## config.mk

```make
export PLATFORM = ihp-sg13g2
export DESIGN_NAME = pipeline_ctrl
export DESIGN_NICKNAME = d
export VERILOG_FILES = /design/src/rtl/pipeline_ctrl.sv
export SDC_FILE = /design/constraint.sdc
export NUM_CORES = 1
export LEC_CHECK = 0
export CAP_MARGIN = 0
export CORE_MARGIN = 22
export CORE_UTILIZATION = 40
export DETAILED_ROUTE_END_ITERATION = 10
export DONT_BUFFER_PORTS = 1
export SYNTH_ARGS = -nofsm -noshare
export SYNTH_HDL_FRONTEND = slang
export SYNTH_SLANG_ARGS = --single-unit
```

## constraint.sdc

```tcl
create_clock -name clk -period 3.82 [get_ports clk]
set_input_delay 0.191 -clock clk [delete_from_list [all_inputs] [get_ports clk]]
set_output_delay 0.191 -clock clk [all_outputs]
set_load 0.03 [all_outputs]
```

## src/rtl/pipeline_ctrl.sv

```systemverilog
// Stall/flush controller for a five-stage pipeline: waits on split instruction/data
// memory responses, inserts load-use bubbles, squashes on redirects and counts stalls.
//
// state | meaning
// RUN   | pipeline advanced last cycle
// STALL | pipeline held last cycle, waiting on a memory response
module pipeline_ctrl #(
    parameter int CNT_W = 32
) (
    input  logic             clk,
    input  logic             rst,
    input  logic             imem_resp,
    input  logic             dmem_req,
    input  logic             dmem_resp,
    input  logic [4:0]       id_rs1,
    input  logic [4:0]       id_rs2,
    input  logic [4:0]       ex_rd,
    input  logic             ex_is_load,
    input  logic             br_taken,
    output logic             load_pc,
    output logic             load_if_id,
    output logic             load_id_ex,
    output logic             load_ex_mem,
    output logic             load_mem_wb,
    output logic             flush_if_id,
    output logic             flush_id_ex,
    output logic             imem_read,
    output logic             dmem_go,
    output logic             stalled,
    output logic [CNT_W-1:0] stall_cnt
);

    typedef enum logic {
        RUN   = 1'b0,
        STALL = 1'b1
    } state_t;

    localparam logic [CNT_W-1:0] CNT_MAX = {CNT_W{1'b1}};
    localparam logic [CNT_W-1:0] CNT_ONE = {{(CNT_W-1){1'b0}}, 1'b1};

    state_t           r_state;
    logic             r_i_done;
    logic             r_d_done;
    logic [CNT_W-1:0] r_stall_cnt;

    logic w_i_ok;
    logic w_d_ok;
    logic w_advance;
    logic w_hazard;

    assign w_i_ok    = r_i_done | imem_resp;
    assign w_d_ok    = ~dmem_req | r_d_done | dmem_resp;
    assign w_advance = w_i_ok & w_d_ok & ~rst;
    assign w_hazard  = ex_is_load & (ex_rd != 5'd0) &
                       ((ex_rd == id_rs1) | (ex_rd == id_rs2));

    assign imem_read = ~rst & ~r_i_done;
    assign dmem_go   = ~rst & dmem_req & ~r_d_done;
    assign stalled   = (r_state == STALL);
    assign stall_cnt = r_stall_cnt;

    // A redirect squashes the younger instructions, so it wins over a load-use bubble.
    always_comb begin
        load_pc     = 1'b0;
        load_if_id  = 1'b0;
        load_id_ex  = 1'b0;
        load_ex_mem = 1'b0;
        load_mem_wb = 1'b0;
        flush_if_id = 1'b0;
        flush_id_ex = 1'b0;
        if (w_advance) begin
            load_id_ex  = 1'b1;
            load_ex_mem = 1'b1;
            load_mem_wb = 1'b1;
            if (br_taken) begin
                load_pc     = 1'b1;
                load_if_id  = 1'b1;
                flush_if_id = 1'b1;
                flush_id_ex = 1'b1;
            end else if (w_hazard) begin
                flush_id_ex = 1'b1;
            end else begin
                load_pc    = 1'b1;
                load_if_id = 1'b1;
            end
        end
    end

    always_ff @(posedge clk) begin
        if (rst) begin
            r_state     <= RUN;
            r_i_done    <= 1'b0;
            r_d_done    <= 1'b0;
            r_stall_cnt <= '0;
        end else begin
            case (r_state)
                RUN:     if (!w_advance) r_state <= STALL;
                STALL:   if (w_advance)  r_state <= RUN;
                default: r_state <= RUN;
            endcase

            // Flags remember responses that arrived while the other side was still pending.
            if (w_advance) begin
                r_i_done <= 1'b0;
                r_d_done <= 1'b0;
            end else begin
                if (imem_resp)             r_i_done <= 1'b1;
                if (dmem_resp && dmem_req) r_d_done <= 1'b1;
            end

            if (!w_advance && r_stall_cnt != CNT_MAX)
                r_stall_cnt <= r_stall_cnt + CNT_ONE;
        end
    end

endmodule
```

==> results.cfg, run 1 <==
[route]
drt-initial-drc-count = 68
routed_wl_um = 7319
route.metal3.wl_um = 3206
routed-wl-metal4_um = 57
routedLengthmetal2_um = 4055
vias = 1699
routedWlPerCell_um = 25.07
first_pass_iters = 4
viasPerCell = 5.818
drc = 0
postRouteAntennaNets = 0
top_layer_used = Metal4

[global_route]
grt_pass1_wl_um = 11050
antenna_found_initial = 0
grt_use_total = 0.05064
overflow = 0
grt_pass1_vias = 1716
grt_max_degree = 51

[pwr]
vdd.ir_drop.worst_mv = 0.8303
power_density_nw_per_um2 = 169.8
power.leakage_nw = 326.2

[setup_path]
worstPathArrival_ns = 1.69
r2r_slack_ns = 2.05
critical_path_class = flop to primary output
r2r_start = stall_cnt[17]
crit_buf_inv = 2
end_kind = primary output
path_delay_family = simple AND/OR/NAND/NOR gates
slowest_delay_ns = 0.52
cp-startpoint = r_i_done
crit_chain = inv_1 > a221oi_1 > buf_1 > nor2b_1
crit_path_max_fanout = 7
startpoint_type = flop
cpMaxStageDelayCell = nor2b_1
cp.required_ns = 3.63

[timing]
setup_viol = 0
relSlewSlack = 0.7906
layout_min_cycle_time_ns = 1.880
finClkSkew_ns = 0.005283
slew_violations = 0
rsz0062_at_grt = false
fmax_mhz = 531.9
finalHoldWorstSlack_ns = 0.02268
post-route-period-util = 0.4922
worstMarginPinSlew_ns = 0.5250
hold_viol = 0
drv_fanout = 0
fin_tns_setup_ns = 0

[yosys]
synth_cell_type_count = 35
syn_inst = 253
ys_seq_area_frac = 0.4381
avgSynthCellArea_um2 = 15.47
synth_seq_cells = 35
ys_warn_count = 1
syn_area_um2 = 3914

[clock_network]
cts_buffers = 9
clk_pin_slew_ns = 0.04
cts_sinks = 35
root_buffer = buf_4
max-clock-path-buffers = 2
htree_levels = 3
cts_tree = built
clock_latency_ns = 0.22

[final_layout]
drive_above_1_share = 0.06164
num_antenna_cells = 0
fillers = 577
syn2layout_area_growth_pct = 7.464
nNetsFinal = 311

[floorplanning]
coreArea_um2 = 9299
n_tap_cell = 0
fp.dieW_um = 142.9
num_rows = 25
ioPinCount = 64
initial_core_util = 0.4209
die_area_um2 = 20420
dieHeight_um = 142.9

[worst_hold_path]
hp-class = primary input to flop
hp-start = rst

[job]
maxCapViolations = 0

[status]
status = completed

[place]
hpwlAfterDp_um = 5707
gp_congestion = 0.5165
portBuffers = 0
cell families after synthesis:
| logic type | Yosys count | share of synthesized area |
|---|---|---|
| and+or+nand+nor | 128 | 0.3115 |
| DFF | 35 | 0.4381 |
| buffers and inverters | 34 | 0.06861 |
| AOI/OAI and AO/OA | 30 | 0.07324 |
| muxes | 15 | 0.06954 |
| xor gates and xnor gates | 10 | 0.03709 |
| other | 1 | 0.001854 |
metal layers:
layer / vias to the layer above / GRT usage
Metal1: 934 / -
Metal2: 748 / 0.1290
Metal3: 17 / 0.07973
Metal4: 0 / 0
Metal5: - / 0
layout make-up:
class | count | area [µm²] | share of cell area
Multi-Input combinational cell | 183 | 1923 | 0.4573
Sequential cell | 35 | 1715 | 0.4077
Tie cell | 35 | 254.0 | 0.06040
Clock buffer | 9 | 130.6 | 0.03106
Inverter | 19 | 103.4 | 0.02459
Timing Repair Buffer | 6 | 52.62 | 0.01251
Clock inverter | 5 | 27.22 | 0.006471
placed cells by master, fill, tap and decap left out, types with 10 or more instances in the layout:
master / n
tiehi: 35
dfrbpq_1: 35
nor3_1: 22
xor2_1: 10
nor2b_1: 13
mux2_1: 15
a21oi_1: 17
inv_1: 24
nor2_1: 34
power by group:
group / total, mW / switching [mW] / internal, mW
logic: 0.0285 / 0.0183 / 0.0102
clock network: 0.181 / 0.0902 / 0.0902
registers: 0.505 / 0.00558 / 0.499
cells in the mapped netlist, drive strengths merged:
library cell | instances | area, µm²
nand2b | 2 | 18.14
nor2b | 14 | 130.6
dlygate4sd2 | 1 | 14.52
and2 | 6 | 54.43
a21o | 2 | 25.40
and4 | 2 | 29.03
o21ai | 9 | 81.65
or2 | 3 | 30.84
xor2 | 10 | 145.2
nand3b | 3 | 38.10
nand2 | 9 | 65.32
and3 | 2 | 25.40
tiehi | 1 | 7.258
nor2 | 35 | 257.6
nand4 | 7 | 76.20
or4 | 2 | 29.03
a21oi | 17 | 154.2
nor4 | 9 | 119.8
mux2 | 15 | 272.2
inv | 19 | 103.4
nor3 | 25 | 248.6
nand3 | 5 | 45.36
a221oi | 1 | 14.52
dfrbpq | 35 | 1715
buf | 14 | 150.6
or3 | 4 | 50.80
a22oi | 1 | 10.85
path summary, 6_finish.rpt:
| path | endpoint | cells after the start |
|---|---|---|
| setup / recovery | load_pc | 4 |
| hold / removal | stalled | 1 |
| setup reg to reg | stall_cnt[13] | 6 |
| hold reg to reg | r_d_done | 2 |
timing repair:
item / CTS / global route
hold endpoints to repair: 0 / 1
hold buffers: 0 / 1
resized for setup: 0 / 0
setup buffers: 0 / 0
registers in the layout, summed over array words and instances (netlist names):
name,cells
r_d_done,1
r_i_done,1
stall_cnt,32
stalled,1
metrics by stage:
| stage | power [mW] | worst slack, ns | utilization | instances | instance area (µm²) |
|---|---|---|---|---|---|
| floorplan | 0.5399 | 2.362 | - | 287 | 4160 |
| global placement | 0.5382 | 2.063 | 0.4336 | 277 | 4032 |
| detailed placement | 0.5388 | 2.039 | 0.4336 | 277 | 4032 |
| CTS | 0.7216 | 1.857 | 0.4505 | 291 | 4189 |
| global route | 0.7404 | 1.772 | 0.4523 | 292 | 4206 |
| finish | 0.7142 | 1.940 | 0.4523 | 292 | 4206 |
Power figures use the tool's default switching activity.
==> run 2, diff against run 1 <==
==> constraint.sdc (replaced) <==
create_clock -name clk -period 1.85 [get_ports clk]
set_input_delay 0.0925 -clock clk [delete_from_list [all_inputs] [get_ports clk]]
set_output_delay 0.0925 -clock clk [all_outputs]
set_load 0.03 [all_outputs]
==> run 2 against run 1 <==
  * Die area did not move
  * Setup slack got worse by 1.7 ns
  * Sequential share of layout area down 2.0 points
  * First-iteration DRC count grew 10%
  * Register-to-register slack worse by 1.8 ns
  * Global-route usage grew 0.13 points
  * Final area up 5.0%
  * Routed wire length up 3.4%
  * Clock power grew 100%
  * Highest routed layer is now Metal5
  * Combinational power up 150%
  * Via count is 4.9% higher
  * Largest cell class unchanged
  * Sequential power increased by 110%
==> results.cfg, run 2 (synthesis gave the netlist of run 1 again) <==
[status]
status = completed

[setup_path]
slowest_delay_ns = 0.30
worstPathArrival_ns = 1.68
critical_path_class = flop to flop
crit_path_max_fanout = 7
rr_worst_depth = 6
path_delay_family = simple AND/OR/NAND/NOR gates
cpMaxStageDelayCell = dfrbpq_1
crit_buf_inv = 1
end_kind = flop
crit_chain = nand3_1 > or2_1 > or3_1 > buf_1 > nor4_2 > mux2_1
crit_cells = 6
cp.required_ns = 1.96
startpoint_type = flop

[pwr]
p_clk_frac = 0.245
p_sw_mw = 0.2297
pwr-share-seq = 0.707
power.leakage_nw = 316.7
vdd.ir_drop.worst_mv = 2.380
power_density_nw_per_um2 = 333.9
internal_power_mw = 1.245
p_comb_frac = 0.048
sw_frac_of_total = 0.1557

[clock_network]
cts_setup_buffers = 0
cts_sinks = 35
clock_latency_ns = 0.22
cts_tree = built
max-clock-path-buffers = 2
cts_resized = 0
root_buffer = buf_4
clk_pin_slew_ns = 0.04
htree_levels = 3
cts_buffers = 9

[floorplanning]
n_tap_cell = 0
fp.dieW_um = 142.9
initial_core_util = 0.4209
coreArea_um2 = 9299
dieHeight_um = 142.9
die_area_um2 = 20420
num_rows = 25
ioPinCount = 64

[timing]
rsz0062_at_grt = false
setup_viol = 0
post-route-period-util = 0.8491
worstMarginPinSlew_ns = 0.2860
fmax_mhz = 636.6
finClkSkew_ns = 0.003556
final.setup.worst_slack_ns = 0.2791
drv_fanout = 0
fin_tns_setup_ns = 0
slew_violations = 0
layout_min_cycle_time_ns = 1.571
hold_viol = 0
relSlewSlack = 0.8859

[global_route]
grt_use_total = 0.05195
grt_max_degree = 38
overflow = 0
antenna_found_initial = 0
grt_pass1_vias = 1830
grt_pass1_wl_um = 11470

[final_layout]
mostFrequentLayoutCells = dfrbpq_1, tiehi, nor2_1
syn2layout_area_growth_pct = 12.89
nNetsFinal = 335
final_util = 0.4751
regArea_um2 = 1715
multiInputGateArea_um2 = 1923
drive_above_1_share = 0.06013
layout.cells.non_filler = 316
largest_reg_flops = 32
num_antenna_cells = 0
fillers = 556

[route]
routedWlPerCell_um = 23.94
vias = 1782
drt-initial-drc-count = 75
drc = 0
routed_wl_um = 7565
first_pass_iters = 4
viasPerCell = 5.639
postRouteAntennaNets = 0

[place]
dp_cells = 295
portBuffers = 0
place_ws_ns = 0.2559
gp_congestion = 0.5225
hpwlAfterDp_um = 5795

[job]
maxCapViolations = 0

[worst_hold_path]
hp-class = primary input to flop
hold_path_depth = 2
==> run 2: cell types whose count changed in the layout (fill, tap and decap cells not counted) <==
cell           previous run  this run
buf_1                     5        24
buf_2                     0         1
dlygate4sd3_1             1         5
==> run 2: path summary, 6_finish.rpt <==
| check | startpoint | endpoint | slack, ns |
|---|---|---|---|
| min | rst | stall_cnt[23] | 0.04 |
| max reg2reg | stall_cnt[1] | stall_cnt[25] | 0.28 |
| min reg2reg | r_d_done | r_d_done | 0.30 |
| max | stall_cnt[1] | stall_cnt[25] | 0.28 |
==> run 2: repair_timing <==
action	4_1_cts	5_1_grt
endpoints found under the setup margin	0	0
endpoints found under the hold margin	15	0
hold buffers	5	0
==> run 2: area by class of cell <==
| cell class | instances | area share |
|---|---|---|
| sequential | 35 | 0.3881 |
| multi-input combinational | 183 | 0.4353 |
| tie | 35 | 0.05749 |
| clock buffer | 9 | 0.02957 |
| timing repair buffer | 30 | 0.05996 |
| inverter | 19 | 0.02341 |
| clock inverter | 5 | 0.006160 |
==> run 2: power by group through the flow <==
stage / logic (mW) / registers (mW) / clock network (mW)
3_5_place_dp: 0.0593 / 1.06 / 0
6_report: 0.0702 / 1.04 / 0.362
3_3_place_gp: 0.0585 / 1.06 / 0
4_1_cts: 0.0693 / 1.04 / 0.379
5_1_grt: 0.0790 / 1.04 / 0.407
2_1_floorplan: 0.0616 / 1.05 / 0
==> run 2: per-layer routing <==
metal | vias to the layer above | global-route usage | wire [µm]
Metal1 | 978 | - | -
Metal2 | 780 | 0.1288 | 4069
Metal3 | 22 | 0.08430 | 3410
Metal4 | 2 | 0.0002341 | 79
Metal5 | - | 0 | 7
==> run 2: worst register-to-register path, delay by kind of cell (launching register included) <==
family	cells	stage delay (ns)
buffers and inverters	1	0.15
muxes	1	0.20
DFF	1	0.30
and+or+nand+nor	4	0.82
==> run 2: metrics by stage <==
step           hold slack, ns  instance area (µm²)  total power, mW
3_3_place_gp           0.1577                 4164            1.114
3_5_place_dp           0.1603                 4164            1.115
2_1_floorplan          0.1539                 4160            1.115
6_report              0.03532                 4418            1.475
5_1_grt               0.03532                 4418            1.529
4_1_cts               0.03005                 4404            1.491
